--- src/rtl/l2_cache_ctrl_nway_if.sv ---
// Controller <-> CPU / datapath / memory signal bundle for the N-way L2 cache controller.
// The master side is the controller; the slave side is the datapath and memory.
interface l2_cache_ctrl_nway_if #(
    parameter int WAYS  = 4,
    parameter int CNT_W = 32
);
    localparam int IDX_W = $clog2(WAYS);

    logic             mem_read;
    logic             mem_write;
    logic             hit;
    logic [IDX_W-1:0] hit_way;
    logic [WAYS-1:0]  valid_out;
    logic [WAYS-1:0]  dirty_out;
    logic [IDX_W-1:0] plru_victim;
    logic             pmem_resp;

    logic             pmem_read;
    logic             pmem_write;
    logic             wb_addr_sel;
    logic [WAYS-1:0]  ld_tag;
    logic [WAYS-1:0]  ld_valid;
    logic [WAYS-1:0]  ld_dirty;
    logic [WAYS-1:0]  ld_data;
    logic             valid_in;
    logic             dirty_in;
    logic             data_sel;
    logic             lru_ld;
    logic [IDX_W-1:0] lru_way;
    logic             mem_resp;
    logic [CNT_W-1:0] hit_cnt;
    logic [CNT_W-1:0] miss_cnt;
    logic [CNT_W-1:0] wb_cnt;

    modport master (
        input  mem_read, mem_write, hit, hit_way, valid_out, dirty_out, plru_victim, pmem_resp,
        output pmem_read, pmem_write, wb_addr_sel, ld_tag, ld_valid, ld_dirty, ld_data,
               valid_in, dirty_in, data_sel, lru_ld, lru_way, mem_resp,
               hit_cnt, miss_cnt, wb_cnt
    );

    modport slave (
        output mem_read, mem_write, hit, hit_way, valid_out, dirty_out, plru_victim, pmem_resp,
        input  pmem_read, pmem_write, wb_addr_sel, ld_tag, ld_valid, ld_dirty, ld_data,
               valid_in, dirty_in, data_sel, lru_ld, lru_way, mem_resp,
               hit_cnt, miss_cnt, wb_cnt
    );
endinterface

--- src/rtl/l2_cache_ctrl_nway.sv ---
// N-way write-back L2 cache controller: hit/miss sequencing, victim selection,
// writeback and fill control, with saturating hit/miss/writeback counters.
module l2_cache_ctrl_nway #(
    parameter int WAYS  = 4,
    parameter int CNT_W = 32
) (
    input logic                 clk,
    input logic                 rst,
    l2_cache_ctrl_nway_if.master bus
);
    localparam int IDX_W = $clog2(WAYS);

    typedef enum logic [2:0] {IDLE, CHECK, VICTIM, WRITEBACK, FILL} state_t;

    state_t           state;
    logic [IDX_W-1:0] victim;
    logic [IDX_W-1:0] victim_pick;
    logic [WAYS-1:0]  hit_oh;
    logic [WAYS-1:0]  victim_oh;

    function automatic logic [CNT_W-1:0] sat_inc(input logic [CNT_W-1:0] c);
        return (&c) ? c : c + 1'b1;
    endfunction

    // Prefer an invalid way (lowest index wins); fall back to the PLRU choice.
    always_comb begin
        victim_pick = bus.plru_victim;
        for (int i = WAYS - 1; i >= 0; i--) begin
            if (!bus.valid_out[i]) victim_pick = IDX_W'(i);
        end
    end

    assign hit_oh    = WAYS'(1) << bus.hit_way;
    assign victim_oh = WAYS'(1) << victim;

    always_ff @(posedge clk) begin
        if (rst) begin
            state        <= IDLE;
            victim       <= '0;
            bus.hit_cnt  <= '0;
            bus.miss_cnt <= '0;
            bus.wb_cnt   <= '0;
        end else begin
            case (state)
                IDLE: if (bus.mem_read || bus.mem_write) state <= CHECK;
                CHECK: begin
                    if (bus.hit) begin
                        state       <= IDLE;
                        bus.hit_cnt <= sat_inc(bus.hit_cnt);
                    end else begin
                        state        <= VICTIM;
                        bus.miss_cnt <= sat_inc(bus.miss_cnt);
                    end
                end
                VICTIM: begin
                    victim <= victim_pick;
                    if (bus.valid_out[victim_pick] && bus.dirty_out[victim_pick])
                        state <= WRITEBACK;
                    else
                        state <= FILL;
                end
                WRITEBACK: begin
                    if (bus.pmem_resp) begin
                        state      <= FILL;
                        bus.wb_cnt <= sat_inc(bus.wb_cnt);
                    end
                end
                FILL: if (bus.pmem_resp) state <= CHECK;
                default: state <= IDLE;
            endcase
        end
    end

    // Strobes depend on the current state and the same-cycle datapath/memory inputs.
    always_comb begin
        bus.pmem_read   = 1'b0;
        bus.pmem_write  = 1'b0;
        bus.wb_addr_sel = 1'b0;
        bus.ld_tag      = '0;
        bus.ld_valid    = '0;
        bus.ld_dirty    = '0;
        bus.ld_data     = '0;
        bus.valid_in    = 1'b0;
        bus.dirty_in    = 1'b0;
        bus.data_sel    = 1'b0;
        bus.lru_ld      = 1'b0;
        bus.lru_way     = '0;
        bus.mem_resp    = 1'b0;
        case (state)
            CHECK: begin
                if (bus.hit) begin
                    bus.mem_resp = 1'b1;
                    bus.lru_ld   = 1'b1;
                    bus.lru_way  = bus.hit_way;
                    if (bus.mem_write) begin
                        bus.ld_data  = hit_oh;
                        bus.ld_dirty = hit_oh;
                        bus.dirty_in = 1'b1;
                    end
                end
            end
            WRITEBACK: begin
                bus.pmem_write  = 1'b1;
                bus.wb_addr_sel = 1'b1;
                if (bus.pmem_resp) bus.ld_dirty = victim_oh;
            end
            FILL: begin
                bus.pmem_read = 1'b1;
                if (bus.pmem_resp) begin
                    bus.ld_tag   = victim_oh;
                    bus.ld_valid = victim_oh;
                    bus.ld_data  = victim_oh;
                    bus.ld_dirty = victim_oh;
                    bus.valid_in = 1'b1;
                    bus.data_sel = 1'b1;
                end
            end
            default: ;
        endcase
    end
endmodule

--- src/flat_wrapper.sv ---
// flat-port wrapper written by rule: the top's interface ports become plain ports
module l2_cache_ctrl_nway_flat 
#(
    parameter int WAYS  = 4,
    parameter int CNT_W = 32
)
  (clk, rst, bus_mem_read, bus_mem_write, bus_hit, bus_hit_way, bus_valid_out, bus_dirty_out, bus_plru_victim, bus_pmem_resp, bus_pmem_read, bus_pmem_write, bus_wb_addr_sel, bus_ld_tag, bus_ld_valid, bus_ld_dirty, bus_ld_data, bus_valid_in, bus_dirty_in, bus_data_sel, bus_lru_ld, bus_lru_way, bus_mem_resp, bus_hit_cnt, bus_miss_cnt, bus_wb_cnt);
  l2_cache_ctrl_nway_if #(.WAYS(WAYS), .CNT_W(CNT_W)) bus_i ();
  input logic clk;
  input logic rst;
  input wire logic [$bits(bus_i.mem_read)-1:0] bus_mem_read;
  input wire logic [$bits(bus_i.mem_write)-1:0] bus_mem_write;
  input wire logic [$bits(bus_i.hit)-1:0] bus_hit;
  input wire logic [$bits(bus_i.hit_way)-1:0] bus_hit_way;
  input wire logic [$bits(bus_i.valid_out)-1:0] bus_valid_out;
  input wire logic [$bits(bus_i.dirty_out)-1:0] bus_dirty_out;
  input wire logic [$bits(bus_i.plru_victim)-1:0] bus_plru_victim;
  input wire logic [$bits(bus_i.pmem_resp)-1:0] bus_pmem_resp;
  output wire logic [$bits(bus_i.pmem_read)-1:0] bus_pmem_read;
  output wire logic [$bits(bus_i.pmem_write)-1:0] bus_pmem_write;
  output wire logic [$bits(bus_i.wb_addr_sel)-1:0] bus_wb_addr_sel;
  output wire logic [$bits(bus_i.ld_tag)-1:0] bus_ld_tag;
  output wire logic [$bits(bus_i.ld_valid)-1:0] bus_ld_valid;
  output wire logic [$bits(bus_i.ld_dirty)-1:0] bus_ld_dirty;
  output wire logic [$bits(bus_i.ld_data)-1:0] bus_ld_data;
  output wire logic [$bits(bus_i.valid_in)-1:0] bus_valid_in;
  output wire logic [$bits(bus_i.dirty_in)-1:0] bus_dirty_in;
  output wire logic [$bits(bus_i.data_sel)-1:0] bus_data_sel;
  output wire logic [$bits(bus_i.lru_ld)-1:0] bus_lru_ld;
  output wire logic [$bits(bus_i.lru_way)-1:0] bus_lru_way;
  output wire logic [$bits(bus_i.mem_resp)-1:0] bus_mem_resp;
  output wire logic [$bits(bus_i.hit_cnt)-1:0] bus_hit_cnt;
  output wire logic [$bits(bus_i.miss_cnt)-1:0] bus_miss_cnt;
  output wire logic [$bits(bus_i.wb_cnt)-1:0] bus_wb_cnt;
  assign bus_i.mem_read = bus_mem_read;
  assign bus_i.mem_write = bus_mem_write;
  assign bus_i.hit = bus_hit;
  assign bus_i.hit_way = bus_hit_way;
  assign bus_i.valid_out = bus_valid_out;
  assign bus_i.dirty_out = bus_dirty_out;
  assign bus_i.plru_victim = bus_plru_victim;
  assign bus_i.pmem_resp = bus_pmem_resp;
  assign bus_pmem_read = bus_i.pmem_read;
  assign bus_pmem_write = bus_i.pmem_write;
  assign bus_wb_addr_sel = bus_i.wb_addr_sel;
  assign bus_ld_tag = bus_i.ld_tag;
  assign bus_ld_valid = bus_i.ld_valid;
  assign bus_ld_dirty = bus_i.ld_dirty;
  assign bus_ld_data = bus_i.ld_data;
  assign bus_valid_in = bus_i.valid_in;
  assign bus_dirty_in = bus_i.dirty_in;
  assign bus_data_sel = bus_i.data_sel;
  assign bus_lru_ld = bus_i.lru_ld;
  assign bus_lru_way = bus_i.lru_way;
  assign bus_mem_resp = bus_i.mem_resp;
  assign bus_hit_cnt = bus_i.hit_cnt;
  assign bus_miss_cnt = bus_i.miss_cnt;
  assign bus_wb_cnt = bus_i.wb_cnt;
  l2_cache_ctrl_nway #(.WAYS(WAYS), .CNT_W(CNT_W)) u_core (.clk(clk), .rst(rst), .bus(bus_i));
endmodule
--- config.mk ---
export PLATFORM = asap7
export DESIGN_NAME = l2_cache_ctrl_nway_flat
export DESIGN_NICKNAME = d
export VERILOG_FILES = /design/src/rtl/l2_cache_ctrl_nway_if.sv /design/src/rtl/l2_cache_ctrl_nway.sv /design/src/flat_wrapper.sv
export SDC_FILE = /design/constraint.sdc
export NUM_CORES = 1
export LEC_CHECK = 0
export ABC_CLOCK_PERIOD_IN_PS = 264
export BUFFER_PORTS_ARGS = -buffer_cell BUFx2_ASAP7_75t_R
export CORE_ASPECT_RATIO = 1.1
export CORE_MARGIN = 1
export CORE_UTILIZATION = 45
export CORNER = BC
export DETAILED_ROUTE_END_ITERATION = 8
export GPL_TIMING_DRIVEN = 0
export PLACE_DENSITY = 0.7
export REMOVE_ABC_BUFFERS = 1
export SLEW_MARGIN = 10
export SYNTH_ARGS = -nofsm -noshare
export SYNTH_HDL_FRONTEND = slang
export SYNTH_SLANG_ARGS = --single-unit
--- constraint.sdc ---
# times in ps, capacitances in fF
create_clock -name clk -period 264 [get_ports clk]
set_clock_uncertainty 5 [all_clocks]
set_input_delay 52.8 -clock clk [delete_from_list [all_inputs] [get_ports clk]]
set_output_delay 52.8 -clock clk [all_outputs]
set_load 0.5 [all_outputs]
--- asap7_excerpts/config.mk ---
# From asap7/config.mk (excerpt)
# The design's config.mk overrides what is set with ?=.
export DONT_USE_CELLS          = *x1p*_ASAP7* *xp*_ASAP7*
export DONT_USE_CELLS          += SDF* ICG*
export PLACE_DENSITY ?= 0.60
export MIN_ROUTING_LAYER       ?= M2
export MIN_CLK_ROUTING_LAYER   ?= M4
export MAX_ROUTING_LAYER       ?= M7
--- asap7_excerpts/tech.lef ---
# From asap7/lef/asap7_tech_1x_201209.lef (excerpt)
LAYER M2
  TYPE ROUTING ;
  DIRECTION HORIZONTAL ;
  WIDTH 0.018 ;
  PITCH 0.045 0.036 ;
END M2
LAYER M3
  TYPE ROUTING ;
  DIRECTION VERTICAL ;
  PITCH 0.036 ;
  WIDTH 0.018 ;
END M3
LAYER M4
  TYPE ROUTING ;
  DIRECTION HORIZONTAL ;
  PITCH 0.048 ;
  WIDTH 0.024 ;
END M4
LAYER M5
  TYPE ROUTING ;
  DIRECTION VERTICAL ;
  PITCH 0.048 ;
  WIDTH 0.024 ;
END M5
LAYER M6
  TYPE ROUTING ;
  DIRECTION HORIZONTAL ;
  PITCH 0.064 ;
  WIDTH 0.032 ;
END M6
LAYER M7
  TYPE ROUTING ;
  DIRECTION VERTICAL ;
  PITCH 0.064 ;
  WIDTH 0.032 ;
  TYPE ROUTING ;
  DIRECTION VERTICAL ;
END M7
# From asap7/lef/asap7sc7p5t_28_R_1x_220121a.lef (excerpt)
SITE asap7sc7p5t
  CLASS CORE ;
  SIZE 0.054 BY 0.270 ;
END asap7sc7p5t
--- asap7_excerpts/setRC.tcl ---
# From asap7/setRC.tcl (excerpt)
# kohm/um and fF/um, for estimates until the routed wires are extracted.
set_layer_rc -layer M2 -resistance 4.62311E-02 -capacitance 1.84542E-01
set_layer_rc -layer M3 -resistance 3.63251E-02 -capacitance 1.53955E-01
set_layer_rc -layer M4 -resistance 2.03083E-02 -capacitance 1.89434E-01
set_layer_rc -layer M5 -resistance 1.93005E-02 -capacitance 1.71593E-01
set_layer_rc -layer M6 -resistance 1.18619E-02 -capacitance 1.76146E-01
set_layer_rc -layer M7 -resistance 1.25311E-02 -capacitance 1.47030E-01
set_wire_rc -signal -resistance 3.23151E-02 -capacitance 1.73323E-01
set_wire_rc -clock -resistance 5.13971E-02 -capacitance 1.44549E-01
--- asap7_excerpts/cells.lib ---
/* Excerpt of the cell library that the flow read, with its values unchanged. It holds, for a
   selection of cell families, the type with the most instances after synthesis of the first run. It
   also covers part of the worst setup path after layout of the first run. Some of that path's arcs
   have their delay table, in full. The other tables are samples, cut to their first index points.
   Units and nominal conditions, the same in each file, are given once. Other cells, attributes and
   tables are omitted. */
/* asap7/lib/NLDM/asap7sc7p5t_INVBUF_RVT_FF_nldm_220122.lib.gz */
library (asap7sc7p5t_INVBUF_RVT_FF_nldm_211120) {
  delay_model : table_lookup;
  capacitive_load_unit (1,ff);
  leakage_power_unit : "1pW";
  time_unit : "1ps";
  voltage_unit : "1V";
  nom_temperature : 0;
  nom_voltage : 0.77;
  operating_conditions (PVT_0P77V_0C) {
    process : 1;
    temperature : 0;
    voltage : 0.77;
  }
  power_lut_template (power_template_7x7_x1) {
    variable_1 : input_transition_time;
    variable_2 : total_output_net_capacitance;
  }
  cell (INVx1_ASAP7_75t_R) {
    area : 0.04374;
    leakage_power () {
      value : 32.6162;
    }
    pin (Y) {
      direction : output;
      function : "!A";
      max_capacitance : 46.08;
      internal_power () {
        related_pin : "A";
        rise_power (power_template_7x7_x1) {
          index_1 ("5, 10");
          index_2 ("0.72, 1.44, 2.88");
          values ( \
            "0.156114, 0.160783, 0.164614", \
            "0.150311, 0.153121, 0.155965" \
          );
        }
      }
    }
    pin (A) {
      direction : input;
      capacitance : 0.683716;
    }
  }
}
/* asap7/lib/NLDM/asap7sc7p5t_SIMPLE_RVT_FF_nldm_211120.lib.gz */
library (asap7sc7p5t_SIMPLE_RVT_FF_nldm_250407) {
  lu_table_template (delay_template_7x7) {
    variable_1 : input_net_transition;
    variable_2 : total_output_net_capacitance;
  }
  cell (AND3x1_ASAP7_75t_R) {
    area : 0.08748;
    cell_leakage_power : 64.4823;
    leakage_power () {
      value : 64.4823;
    }
    pin (Y) {
      direction : output;
      function : "(A * B * C)";
      max_capacitance : 46.08;
      timing () {
        related_pin : "C";
        timing_sense : positive_unate;
        timing_type : combinational;
        cell_rise (delay_template_7x7) {
          index_1 ("5, 10, 20, 40, 80, 160, 320");
          index_2 ("0.72, 1.44, 2.88, 5.76, 11.52, 23.04, 46.08");
          values ( \
            "17.1344, 19.7394, 24.1915, 32.1907, 47.435, 77.6336, 137.918", \
            "17.804, 20.4043, 24.8589, 32.8505, 48.1122, 78.3154, 138.603", \
            "19.0026, 21.6116, 26.0782, 34.0846, 49.3432, 79.5548, 139.834", \
            "20.7297, 23.4116, 27.9541, 36.0842, 51.4143, 81.6178, 141.896", \
            "23.4045, 26.1564, 30.7353, 38.9204, 54.353, 84.6764, 144.965", \
            "27.0181, 29.9648, 34.7576, 43.1155, 58.604, 88.9535, 149.403", \
            "31.4445, 34.7351, 39.9432, 48.6956, 64.5387, 95.1238, 155.654" \
          );
        }
      }
    }
    pin (A) {
      direction : input;
      capacitance : 0.653322;
    }
    pin (B) {
      direction : input;
      capacitance : 0.612447;
    }
    pin (C) {
      direction : input;
      capacitance : 0.645417;
    }
  }
  cell (NAND2x1_ASAP7_75t_R) {
    area : 0.08748;
    cell_leakage_power : 73.0228;
    leakage_power () {
      value : 73.0228;
    }
    pin (Y) {
      direction : output;
      function : "(!A) + (!B)";
      max_capacitance : 46.08;
    }
    pin (A) {
      direction : input;
      capacitance : 1.07898;
    }
    pin (B) {
      direction : input;
      capacitance : 1.08055;
    }
  }
  cell (OR2x2_ASAP7_75t_R) {
    area : 0.08748;
    pin (Y) {
      direction : output;
      function : "(A) + (B)";
      max_capacitance : 92.16;
      timing () {
        related_pin : "B";
        timing_sense : positive_unate;
        timing_type : combinational;
        cell_rise (delay_template_7x7) {
          index_1 ("5, 10, 20, 40, 80, 160, 320");
          index_2 ("1.44, 2.88, 5.76, 11.52, 23.04, 46.08, 92.16");
          values ( \
            "13.5232, 15.8733, 20.0137, 27.7897, 43.0677, 73.4896, 134.273", \
            "15.043, 17.3886, 21.5341, 29.3215, 44.5975, 75.0388, 135.819", \
            "17.8193, 20.1622, 24.3099, 32.0981, 47.3896, 77.8063, 138.588", \
            "21.6832, 24.0893, 28.3038, 36.1642, 51.4196, 81.8846, 142.66", \
            "26.7702, 29.2902, 33.576, 41.4152, 56.7025, 87.1543, 147.935", \
            "33.2783, 36.071, 40.5396, 48.4281, 63.6392, 94.0728, 154.962", \
            "41.3801, 44.5787, 49.4787, 57.5926, 72.8219, 103.213, 164.019" \
          );
        }
      }
    }
    pin (A) {
      direction : input;
      capacitance : 0.574119;
    }
    pin (B) {
      direction : input;
      capacitance : 0.572042;
    }
  }
  cell (OR3x1_ASAP7_75t_R) {
    area : 0.08748;
    cell_leakage_power : 72.8067;
    leakage_power () {
      value : 72.8067;
    }
    pin (Y) {
      direction : output;
      function : "(A) + (B) + (C)";
      max_capacitance : 46.08;
    }
    pin (A) {
      direction : input;
      capacitance : 0.653695;
    }
    pin (B) {
      direction : input;
      capacitance : 0.613187;
    }
    pin (C) {
      direction : input;
      capacitance : 0.646268;
    }
  }
}
/* asap7/lib/NLDM/asap7sc7p5t_SEQ_RVT_FF_nldm_220123.lib */
library (asap7sc7p5t_SEQ_RVT_FF_nldm_220123) {
  power_lut_template (passive_power_template_7x1) {
    variable_1 : input_transition_time;
  }
  cell (DFFHQNx1_ASAP7_75t_R) {
    area : 0.2916;
    leakage_power () {
      value : 150.698;
    }
    pin (QN) {
      direction : output;
      function : "IQN";
      max_capacitance : 46.08;
    }
    pin (CLK) {
      direction : input;
      capacitance : 0.52201;
      internal_power () {
        when : "(!D * !QN)";
        fall_power (passive_power_template_7x1) {
          index_1 ("5, 10");
          values ( \
            "0.729938, 0.724046" \
          );
        }
      }
    }
    pin (D) {
      direction : input;
      capacitance : 0.62135;
    }
    ff (IQN,IQNN) {
      clocked_on : "CLK";
      next_state : "!D";
    }
  }
}
# Use of the excerpt's cells after synthesis of the first run
# cell n area_um2
set synth_cell_usage {}
lappend synth_cell_usage {INVx1 114 4.986}
lappend synth_cell_usage {DFFHQNx1 101 29.452}
lappend synth_cell_usage {AND3x1 52 4.549}
lappend synth_cell_usage {OR3x1 38 3.324}
lappend synth_cell_usage {NAND2x1 31 2.712}
lappend synth_cell_usage {OR2x2 24 2.100}
lappend synth_cell_usage {{types not in the excerpt (30)} 261 29.452}
lappend synth_cell_usage {{all cells} 621 76.574}

# Slew, load and delay along the final worst setup path of the first run
# Extracted parasitics: loads include the wires, and delays are computed at the effective capacitance, not at the whole load.
dict set report layout_launch {
  kind {reg-to-output}
  launch_clock_arrival_ps 48.1
}
# cell pins edge_in_out input_wire_delay_ps input_slew_ps load_fF arc_delay_ps
set layout_arcs {}
lappend layout_arcs {DFFHQNx2 {CLK -> QN} {rise -> rise} 0.0 20.8 3.15 48.0}
lappend layout_arcs {INVx3 {A -> Y} {rise -> fall} 0.3 21.1 1.55 6.3}
lappend layout_arcs {OR4x2 {C -> Y} {fall -> fall} 0.2 7.5 2.26 33.4}
lappend layout_arcs {INVx2 {A -> Y} {fall -> rise} 0.2 14.4 2.00 8.1}
lappend layout_arcs {AND2x4 {A -> Y} {rise -> rise} 0.1 9.9 3.70 15.7}
lappend layout_arcs {AND3x1 {C -> Y} {rise -> rise} 0.2 9.6 1.44 20.3}
lappend layout_arcs {OR2x2 {B -> Y} {rise -> rise} 0.1 13.3 0.95 15.1}
lappend layout_arcs {BUFx3 {A -> Y} {rise -> rise} 0.1 6.6 0.64 11.2}
dict set report layout_capture {
  arrival_time_ps 207.5
  t_required_ps 206.2
  slack_ps -1.3
}

==> results.md, run 1 <==
- Status: finished with violations
- Failing checks: negative setup slack
- VDD IR max: approximately 3800 uV
- FF-to-FF path depth: 6
- First-pass GRT wire length: around 2500 um
- WL M2: 603 um
- Crit Path Category: flop to output port
- ANT cells: 0
- Final setup fails: 5
- Worst EP required: 206 ps
- Max Fclk: 3770 MHz
- Share of cells above drive strength 1: 0.402
- Setup TNS: -3.68 ps
- Reg-to-reg slack, setup: 5 ps
- Vias per cell: about 6.7
- Placed Cells: 835
- WHS Endpoint: u_core.state[1]
- Pwr Density: between 10000 and 15000 nW/um^2
- Gpl congestion: 0.598
- Max H-tree Level: 3
- Yosys warns: 1
- Clk pin slew, worst setup/hold paths: 21 ps
- Total wire length: 1560 um
- Post-DRT Antenna Nets: 0
- Final cell count without fillers: about 860
- Root buffer cell: BUFx4
- Layout net count: 777
- CTS buffer count: 9
- Initial drt markers: 109
- Hold Path Stages: 4
- CTS Hold Bufs: 0
- CTS sink cnt: between 100 and 150
- Post-layout worst setup margin: -1.28 ps
- Die width: 14.4 um
- # IOs: 140
- RSZ-0062 raised after global routing: yes
- Buffers on Ports: 139
- Vias post-DR: about 5800
- Global route overflow: 0
- CP Max Fanout: 5
- Max Slew Vio Count: 0
- R2R Path Start: u_core.bus.hit_cnt[5]
- Register area share after synthesis: 0.385
- Largest net degree at the start of global routing: 41
- M4 WL post-DR: 154 um
- Worst Hold Slack: 27.4 ps
- Placed wire-length estimate: 1180 um
- Fin crit period: 265 ps
- Die Height: 15.7 um
- Core area: 167 um^2
- CTS tree: done
- First-pass iteration count of the detailed router: 4
- Worst Min Path Start: bus_valid_out[1]
- Syn_area_per_cell: 0.123 um^2
- Area grow syn2layout: 21.3%
- Die ar.: 226 um^2
- Flops & latches, synth: 101
- Final hold violation count: 0
- Post-synth top flop: DFFHQNx1
- LEAKAGE: 60.7 nW
- Post-Syn Instances: 621
- Total Power: 1.20 mW
- Max cap viols: 0
- CP Capture Type: output port
- Worst Path Arrival: between 200 and 250 ps
- Max-slew headroom: 0.752
- M3 wire len: 749 um
- Netlist cell types: 36
- Gr usage total: 0.0820
- Vias in the first global route: between 5000 and 6000
- Worst slew pin tran: 79.4 ps
- Synthesized cell area: about 77 um^2
- Post-synth ARST share: 0
- Max clock buf depth: 2
- WL/cell: between 1.5 and 2 um
- Initial Utilization: 0.459
- HP Class: primary input to flop
- Worst skew pair latency: 50 ps
- Row count: 50
- Critical Path Source Type: flop
- Drt drc: 0
- Reg2reg end: u_core.bus.hit_cnt[30]
- Tcrit/Tclk final: 1.00
## Yosys cell counts (all sizes together), types with 13 or more instances
cell / n / area share
DFFHQN: 101 / 0.38
AND3: 53 / 0.061
OR5: 15 / 0.023
AND2: 39 / 0.046
OR2: 25 / 0.029
NAND2: 31 / 0.035
OAI21: 24 / 0.037
AO21: 13 / 0.015
INV: 114 / 0.065
OR4: 39 / 0.053
BUF: 27 / 0.028
OR3: 39 / 0.045
XNOR2: 29 / 0.062
## cells by family (layout without fill, tap and decap cells)
family	after synthesis	in the layout	share of synthesized area
AO/OA/AOI/OAI	81	82	0.126
XOR/XNOR	29	29	0.0617
buffers and inverters	141	283	0.0931
flip-flops	101	101	0.385
AND/OR/NAND/NOR	269	269	0.334
## per-stage QoR
stage	setup slack [ps]	area, um^2	utilization
floorplan	-16.7	74.4	-
global placement	-145	87.5	0.524
detailed placement	-26.3	88.1	0.528
CTS	-2.70	92.6	0.554
global route	-8.34	92.9	0.557
finish	-1.28	92.9	0.557
## layout by cell type (no fill, tap or decap), drive strengths merged, types with 11 or more instances in the layout
cell	Yosys	final
INV	114	114
XNOR2	29	29
OA21	11	11
AO21	13	13
NAND2	31	31
BUF	27	168
AND3	53	53
OR5	15	15
AND2	39	39
OR3	39	39
OR4	39	39
NOR2	12	12
DFFHQN	101	101
OAI21	24	24
OR2	25	25
## critical path: stages, from the launching register on
cell	delay [ps]
DFFHQNx2	48
INVx3	6
OR4x2	33
INVx2	8
AND2x4	16
AND3x1	20
OR2x2	15
BUFx3	11
## final cells by class
cell class                 count  area, um^2
timing repair buffer         153        12.1
tap                          100        2.92
fill                         901        74.0
inverter                     114        5.06
clock buffer                  15        2.45
sequential                   101        29.5
clock inverter                 1       0.321
multi-input combinational    380        40.6
## state kept, by name, summed over array words and instances (netlist names)
name                 flops
u_core.bus.miss_cnt     32
u_core.bus.wb_cnt       32
u_core.victim            2
u_core.bus.hit_cnt      32
u_core.state             3
## layer usage
| metal | track usage | part of all wire | up-vias |
|---|---|---|---|
| M3 | 0.170 | 0.48 | 311 |
| M6 | 0 | 0 | 0 |
| M5 | 0.0254 | 0.035 | 0 |
| M2 | 0.172 | 0.39 | 3049 |
| M1 | - | - | 2339 |
| M4 | 0.0315 | 0.099 | 78 |
| M7 | 0 | 0 | - |
## how the worst max path moves through the flow
| stage | to | startpoint | slack (ps) | depth (start not counted) |
|---|---|---|---|---|
| 6_report | bus_ld_data[2] | u_core.state[2] | -1 | 7 |
| 2_1_floorplan | u_core.bus.hit_cnt[12] | rst | -17 | 2 |
| 3_3_place_gp | u_core.bus.wb_cnt[23] | rst | -145 | 3 |
| 3_5_place_dp | bus_ld_data[0] | u_core.state[2] | -26 | 7 |
| 5_1_grt | bus_ld_data[0] | u_core.state[2] | -8 | 7 |
| 4_1_cts | bus_ld_data[0] | u_core.state[2] | -3 | 7 |
## report_power, final
part	switching, mW	internal, mW	leakage (nW)
combinational	0.0769	0.0725	41.6
sequential	0.0124	0.589	16.9
clock	0.202	0.251	2.28
total	0.291	0.912	60.7
## repair_timing
action,CTS,global route
setup buffers,12,0
pin swaps,4,1
gates resized for setup,20,5
endpoints found under the setup margin,17,12
cloned,0,1
No activity file was read; power rests on OpenSTA's default activity.
==> run 2: changes to the inputs <==
Settings changed: REMOVE_ABC_BUFFERS 1 to unset.
==> run 2 against run 1 <==
Net effect: the flow still finishes with violations (negative setup slack); first-iteration DRC count is 15% higher; worst hold slack worse by 12 ps; sequential share of layout area is 0.084 points higher; global-route usage is 0.65 points higher; die area stayed put; non-clock buffer count is 21 higher; power is 9.0% lower; critical path type unchanged.
==> results.md, run 2 (synthesized netlist as in run 1, its figures left out) <==
- Worst skew pair latency: 49 ps
- Root buffer cell: BUFx4
- Post-layout util: 0.554
- Vias per cell: 6.67
- Post-place setup slack: -18.4 ps
- Fin crit period: 268 ps
- M4 WL post-DR: ~150 um
- Post-layout worst setup margin: -3.57 ps
- Area grow syn2layout: 20.9%
- Commonest non-fill, non-tap cell in the layout: BUFx2
- Final setup fails: 7
- Critical Path Source Type: flop
- Worst EP required: 206 ps
- Total wire length: 1660 um
- Max H-tree Level: 3
- Placed wire-length estimate: ~1300 um
- Max cap viols: 0
- CTS tree: done
- Worst Path Arrival: 210 ps
- CP Max Fanout: 5
- Vias in the first global route: 5718
- Registers with the most flip-flops: u_core.bus.hit_cnt (32), u_core.bus.miss_cnt (32), u_core.bus.wb_cnt (32)
- Reg-to-reg slack, setup: around 7.2 ps
- Initial drt markers: 125
- Syn_nets: 639
- Clk pin slew, worst setup/hold paths: roughly 21 ps
- Final hold violation count: 0
- Fillers: approximately 860
- Global route overflow: 0
- Share of cells above drive strength 1: 0.408
- CTS sink cnt: roughly 100
- Gate power share: 0.139
- Placed Instance Area: around 89 um^2
- Failing checks: negative setup slack
- Critical-path cell list: INVx2, OR4x1, INVx4, AND2x4, AND3x1, OR2x2, BUFx3
- Net switching fraction of the power: 0.253
- RSZ-0062 raised after global routing: yes
- Worst slew pin tran: 54.0 ps
- Post-route cell area: 92.6 um^2
- First-pass iteration count of the detailed router: 4
- Row count: 50
- Setup TNS: -15.2 ps
- VDD IR max: 4660 uV
- Max clock buf depth: 2
- Vias post-DR: 5880
- CTS buffer count: 9
- Crit Path Category: flop to output port
- Clock power share: 0.315
- First-pass GRT wire length: roughly 2600 um
- M3 wire len: 811 um
- Status: finished with violations
- CP max stage delay: 45 ps
- Worst Hold Slack: between 15 and 20 ps
- Initial Utilization: 0.459
- Slowest CP cell: DFFHQNx2
- CP Capture Type: output port
- Layout net count: 797
- ANT cells: 0
- Gpl congestion: 0.586
- Max Slew Vio Count: 0
- Die ar.: 226 um^2
- # IOs: 140
- Pwr Density: 11800 nW/um^2
- Largest net degree at the start of global routing: 15
- CTS Hold Bufs: 0
- Die Height: 15.7 um
- HP Class: primary input to flop
- Post-DRT Antenna Nets: 0
- Final cell count without fillers: 882
- Drt drc: 0
- Max-slew headroom: 0.831
- LEAKAGE: 60.8 nW
- Placed Cells: ~860
- Buffers on Ports: 137
- Internal power: 818 uW
- Most frequent cells in the layout: BUFx2 (152), INVx1 (110), DFFHQNx1 (98), AND3x1 (51), OR3x1 (38)
- WL M2: roughly 630 um
- P_sw: 277 uW
- Total Power: 1.10 mW
- Gr usage total: 0.0885
- Core area: roughly 170 um^2
- Max Fclk: 3740 MHz
- WL/cell: 1.88 um
- Tcrit/Tclk final: 1.01
- Die width: 14.4 um
- Reg power frac: 0.546
==> run 2: final timing paths <==
path | start | to | cells past startpoint
setup / recovery | u_core.state[1] | bus_ld_data[3] | 7
hold / removal | rst | u_core.bus.miss_cnt[5] | 2
setup reg to reg | u_core.bus.hit_cnt[5] | u_core.bus.hit_cnt[30] | 6
hold reg to reg | u_core.bus.hit_cnt[18] | u_core.bus.hit_cnt[18] | 1
==> run 2: power by group through the flow <==
stage / clock, mW / sequential (mW) / combinational, mW
global placement: 0 / 0.621 / 0.132
CTS: 0.348 / 0.597 / 0.156
floorplan: 0 / 0.620 / 0.102
finish: 0.345 / 0.598 / 0.153
detailed placement: 0 / 0.621 / 0.134
global route: 0.364 / 0.598 / 0.160
==> run 2: area by class of cell <==
| class | instances | area [um^2] | share of cell area |
|---|---|---|---|
| Sequential cell | 101 | 29.5 | 0.319 |
| Buffer | 25 | 2.00 | 0.0216 |
| Clock buffer | 14 | 1.74 | 0.0187 |
| Inverter | 114 | 5.09 | 0.0550 |
| Multi-Input combinational cell | 379 | 40.2 | 0.434 |
| Tap cell | 100 | 2.92 | 0.0315 |
| Timing Repair Buffer | 149 | 11.2 | 0.120 |
==> run 2: worst max-delay path: cells and delay by family, from the launching register on <==
family,cells,cell delay [ps]
AND/OR/NAND/NOR,4,89
buffers and inverters,3,27
flip-flops,1,45
==> run 2: layer usage <==
layer  up-vias  GRT usage  share of wire
M1        2375          -              -
M2        3098      0.190           0.38
M3         330      0.183           0.49
M4          77     0.0287          0.092
M5           0     0.0298          0.041
M6           0          0              0
M7           -          0              0
==> run 2: repair_timing <==
item                                    in CTS  in global routing
resized for setup                           22                  4
pin swaps                                    4                  2
setup buffers                                7                  5
endpoints found under the setup margin      14                 16
==> run 3: changes to the inputs <==
Settings changed: CAP_MARGIN set to 5, MAX_ROUTING_LAYER set to M5.
==> run 3 against run 2 <==
Net effect: the run still ends with negative setup slack unresolved; non-clock buffer count unchanged; utilization unchanged; register-to-register slack got worse by 2 ps; setup slack worse by 0.72 ps; clock-buffer cell count stayed put; via count fell by 1.1%; critical path type unchanged; largest cell class unchanged; largest power group unchanged.
==> results.md, run 3 (synthesized netlist as in run 1, its figures left out) <==
- Row count: 50
- Die width: 14.4 um
- Post-layout worst setup margin: -4.28 ps
- Area grow syn2layout: 20.9%
- Post-route cell area: 92.6 um^2
- Syn_nets: 639
- Worst EP required: approximately 210 ps
- Most frequent cells in the layout: BUFx2 (152), INVx1 (110), DFFHQNx1 (98), AND3x1 (51), OR3x1 (38)
- Worst skew pair latency: 50 ps
- Placed Instance Area: 89.5 um^2
- Max clock buf depth: 2
- Critical Path Sink: bus_ld_data[3]
- Die Height: 15.7 um
- Global route overflow: 0
- Drt drc: 0
- Max H-tree Level: 3
- Total Power: 1.10 mW
- R2R Path Start: u_core.bus.hit_cnt[5]
- Buffers on Ports: 137
- LEAKAGE: ~61 nW
- VDD IR max: 4670 uV
- Critical Path Source Type: flop
- Clk pin slew, worst setup/hold paths: between 20 and 25 ps
- Max cap viols: 0
- Crit Path Category: flop to output port
- CTS buffer count: 9
- Status: finished with violations
- Share of cells above drive strength 1: 0.408
- Tcrit/Tclk final: 1.02
- Vias per cell: 6.60
- RSZ-0062 raised after global routing: yes
- Max-slew headroom: 0.831
- # IOs: 140
- Post-layout util: 0.554
- Final cell count without fillers: around 900
- WL/cell: 1.88 um
- Max Slew Vio Count: 0
- CP Max Fanout: 5
- Max Fclk: 3730 MHz
- CTS tree: done
- Worst Setup SP: u_core.state[1]
- Pwr Density: 11800 nW/um^2
- Registers with the most flip-flops: u_core.bus.hit_cnt (32), u_core.bus.miss_cnt (32), u_core.bus.wb_cnt (32)
- Final setup fails: 8
- Gpl congestion: 0.655
- Failing checks: negative setup slack
- Die ar.: approximately 230 um^2
- Worst slew pin tran: 54.0 ps
- Placed wire-length estimate: 1280 um
- Root buffer cell: BUFx4
- Gr usage total: 0.115
- Initial Utilization: 0.459
- First-pass iteration count of the detailed router: 4
- CTS sink cnt: between 100 and 150
- Initial drt markers: between 100 and 150
- Vias post-DR: between 5000 and 6000
- HP Class: primary input to flop
- Vias in the first global route: approximately 5700
- Worst Path Arrival: roughly 210 ps
- Critical-path cell list: INVx2, OR4x1, INVx4, AND2x4, AND3x1, OR2x2, BUFx3
- Reg-to-reg slack, setup: about 5.4 ps
- Core area: 167 um^2
- FF-to-FF path depth: 6
- Final hold violation count: 0
- Placed Cells: approximately 860
- Layout net count: around 800
- Slowest CP cell: DFFHQNx2
- Reg2reg end: u_core.bus.hit_cnt[30]
- Fin crit period: between 200 and 300 ps
- ANT cells: 0
- Largest net degree at the start of global routing: 15
- CP max stage delay: between 40 and 50 ps
- Post-DRT Antenna Nets: 0
- Commonest non-fill, non-tap cell in the layout: BUFx2
- Total wire length: 1660 um
- First-pass GRT wire length: 2630 um
- CP Capture Type: output port
-- run 3: cell counts in the layout (fill, tap and decap cells not counted) --
No cell type changed its count.
-- run 3: where the power goes --
part	switching, mW	internal [mW]	leakage [nW]	total, mW
sequential	0.00900	0.588	16.8	0.597
combinational	0.0835	0.0693	42.6	0.153
clock	0.186	0.160	1.40	0.345
-- run 3: critical path, delay by kind of cell, from the launching register on --
kind | cells | cell delay [ps]
and+or+nand+nor | 4 | 89
DFF | 1 | 45
buffers and inverters | 3 | 27
-- run 3: routing by layer --
layer	vias to the layer above	GRT usage	routed length, um
M1	2375	-	-
M2	3050	0.195	644
M3	312	0.181	800
M4	81	0.0207	133
M5	0	0.0341	79
M6	0	-	0
M7	-	-	0
-- run 3: worst min-delay path by stage --
stage | startpoint | end | slack (ps) | cells after the start
6_report | rst | u_core.bus.miss_cnt[5] | 14 | 2
5_1_grt | rst | u_core.bus.miss_cnt[5] | 14 | 2
4_1_cts | rst | u_core.bus.miss_cnt[5] | 14 | 2
3_5_place_dp | u_core.bus.wb_cnt[22] | u_core.bus.wb_cnt[22] | 34 | 1
3_3_place_gp | u_core.bus.wb_cnt[22] | u_core.bus.wb_cnt[22] | 34 | 1
2_1_floorplan | u_core.bus.miss_cnt[31] | u_core.bus.miss_cnt[31] | 32 | 1
-- run 3: cell type report --
cell class / instances / area [um^2]
Fill cell: 862 / 74.4
Multi-Input combinational cell: 379 / 40.2
Sequential cell: 101 / 29.5
Timing Repair Buffer: 149 / 11.2
Inverter: 114 / 5.09
Tap cell: 100 / 2.92
Buffer: 25 / 2.00
Clock buffer: 14 / 1.74
-- run 3: through the flow --
| step | setup slack (ps) | hold slack, ps | setup TNS [ps] |
|---|---|---|---|
| finish | -4.28 | 14.3 | -20.5 |
| global route | -11.9 | 13.6 | -81.4 |
| CTS | -8.81 | 14.1 | -62.4 |
| detailed placement | -18.4 | 33.9 | -137 |
| global placement | -16.5 | 33.7 | -121 |
| floorplan | 10.9 | 32.2 | 0 |
-- run 3: timing repair --
action                     CTS  global route
pin swaps                    4             2
hold buffers                 0             0
setup endpoints to repair   14            15
setup buffers                7             5
gates resized for setup     22             4
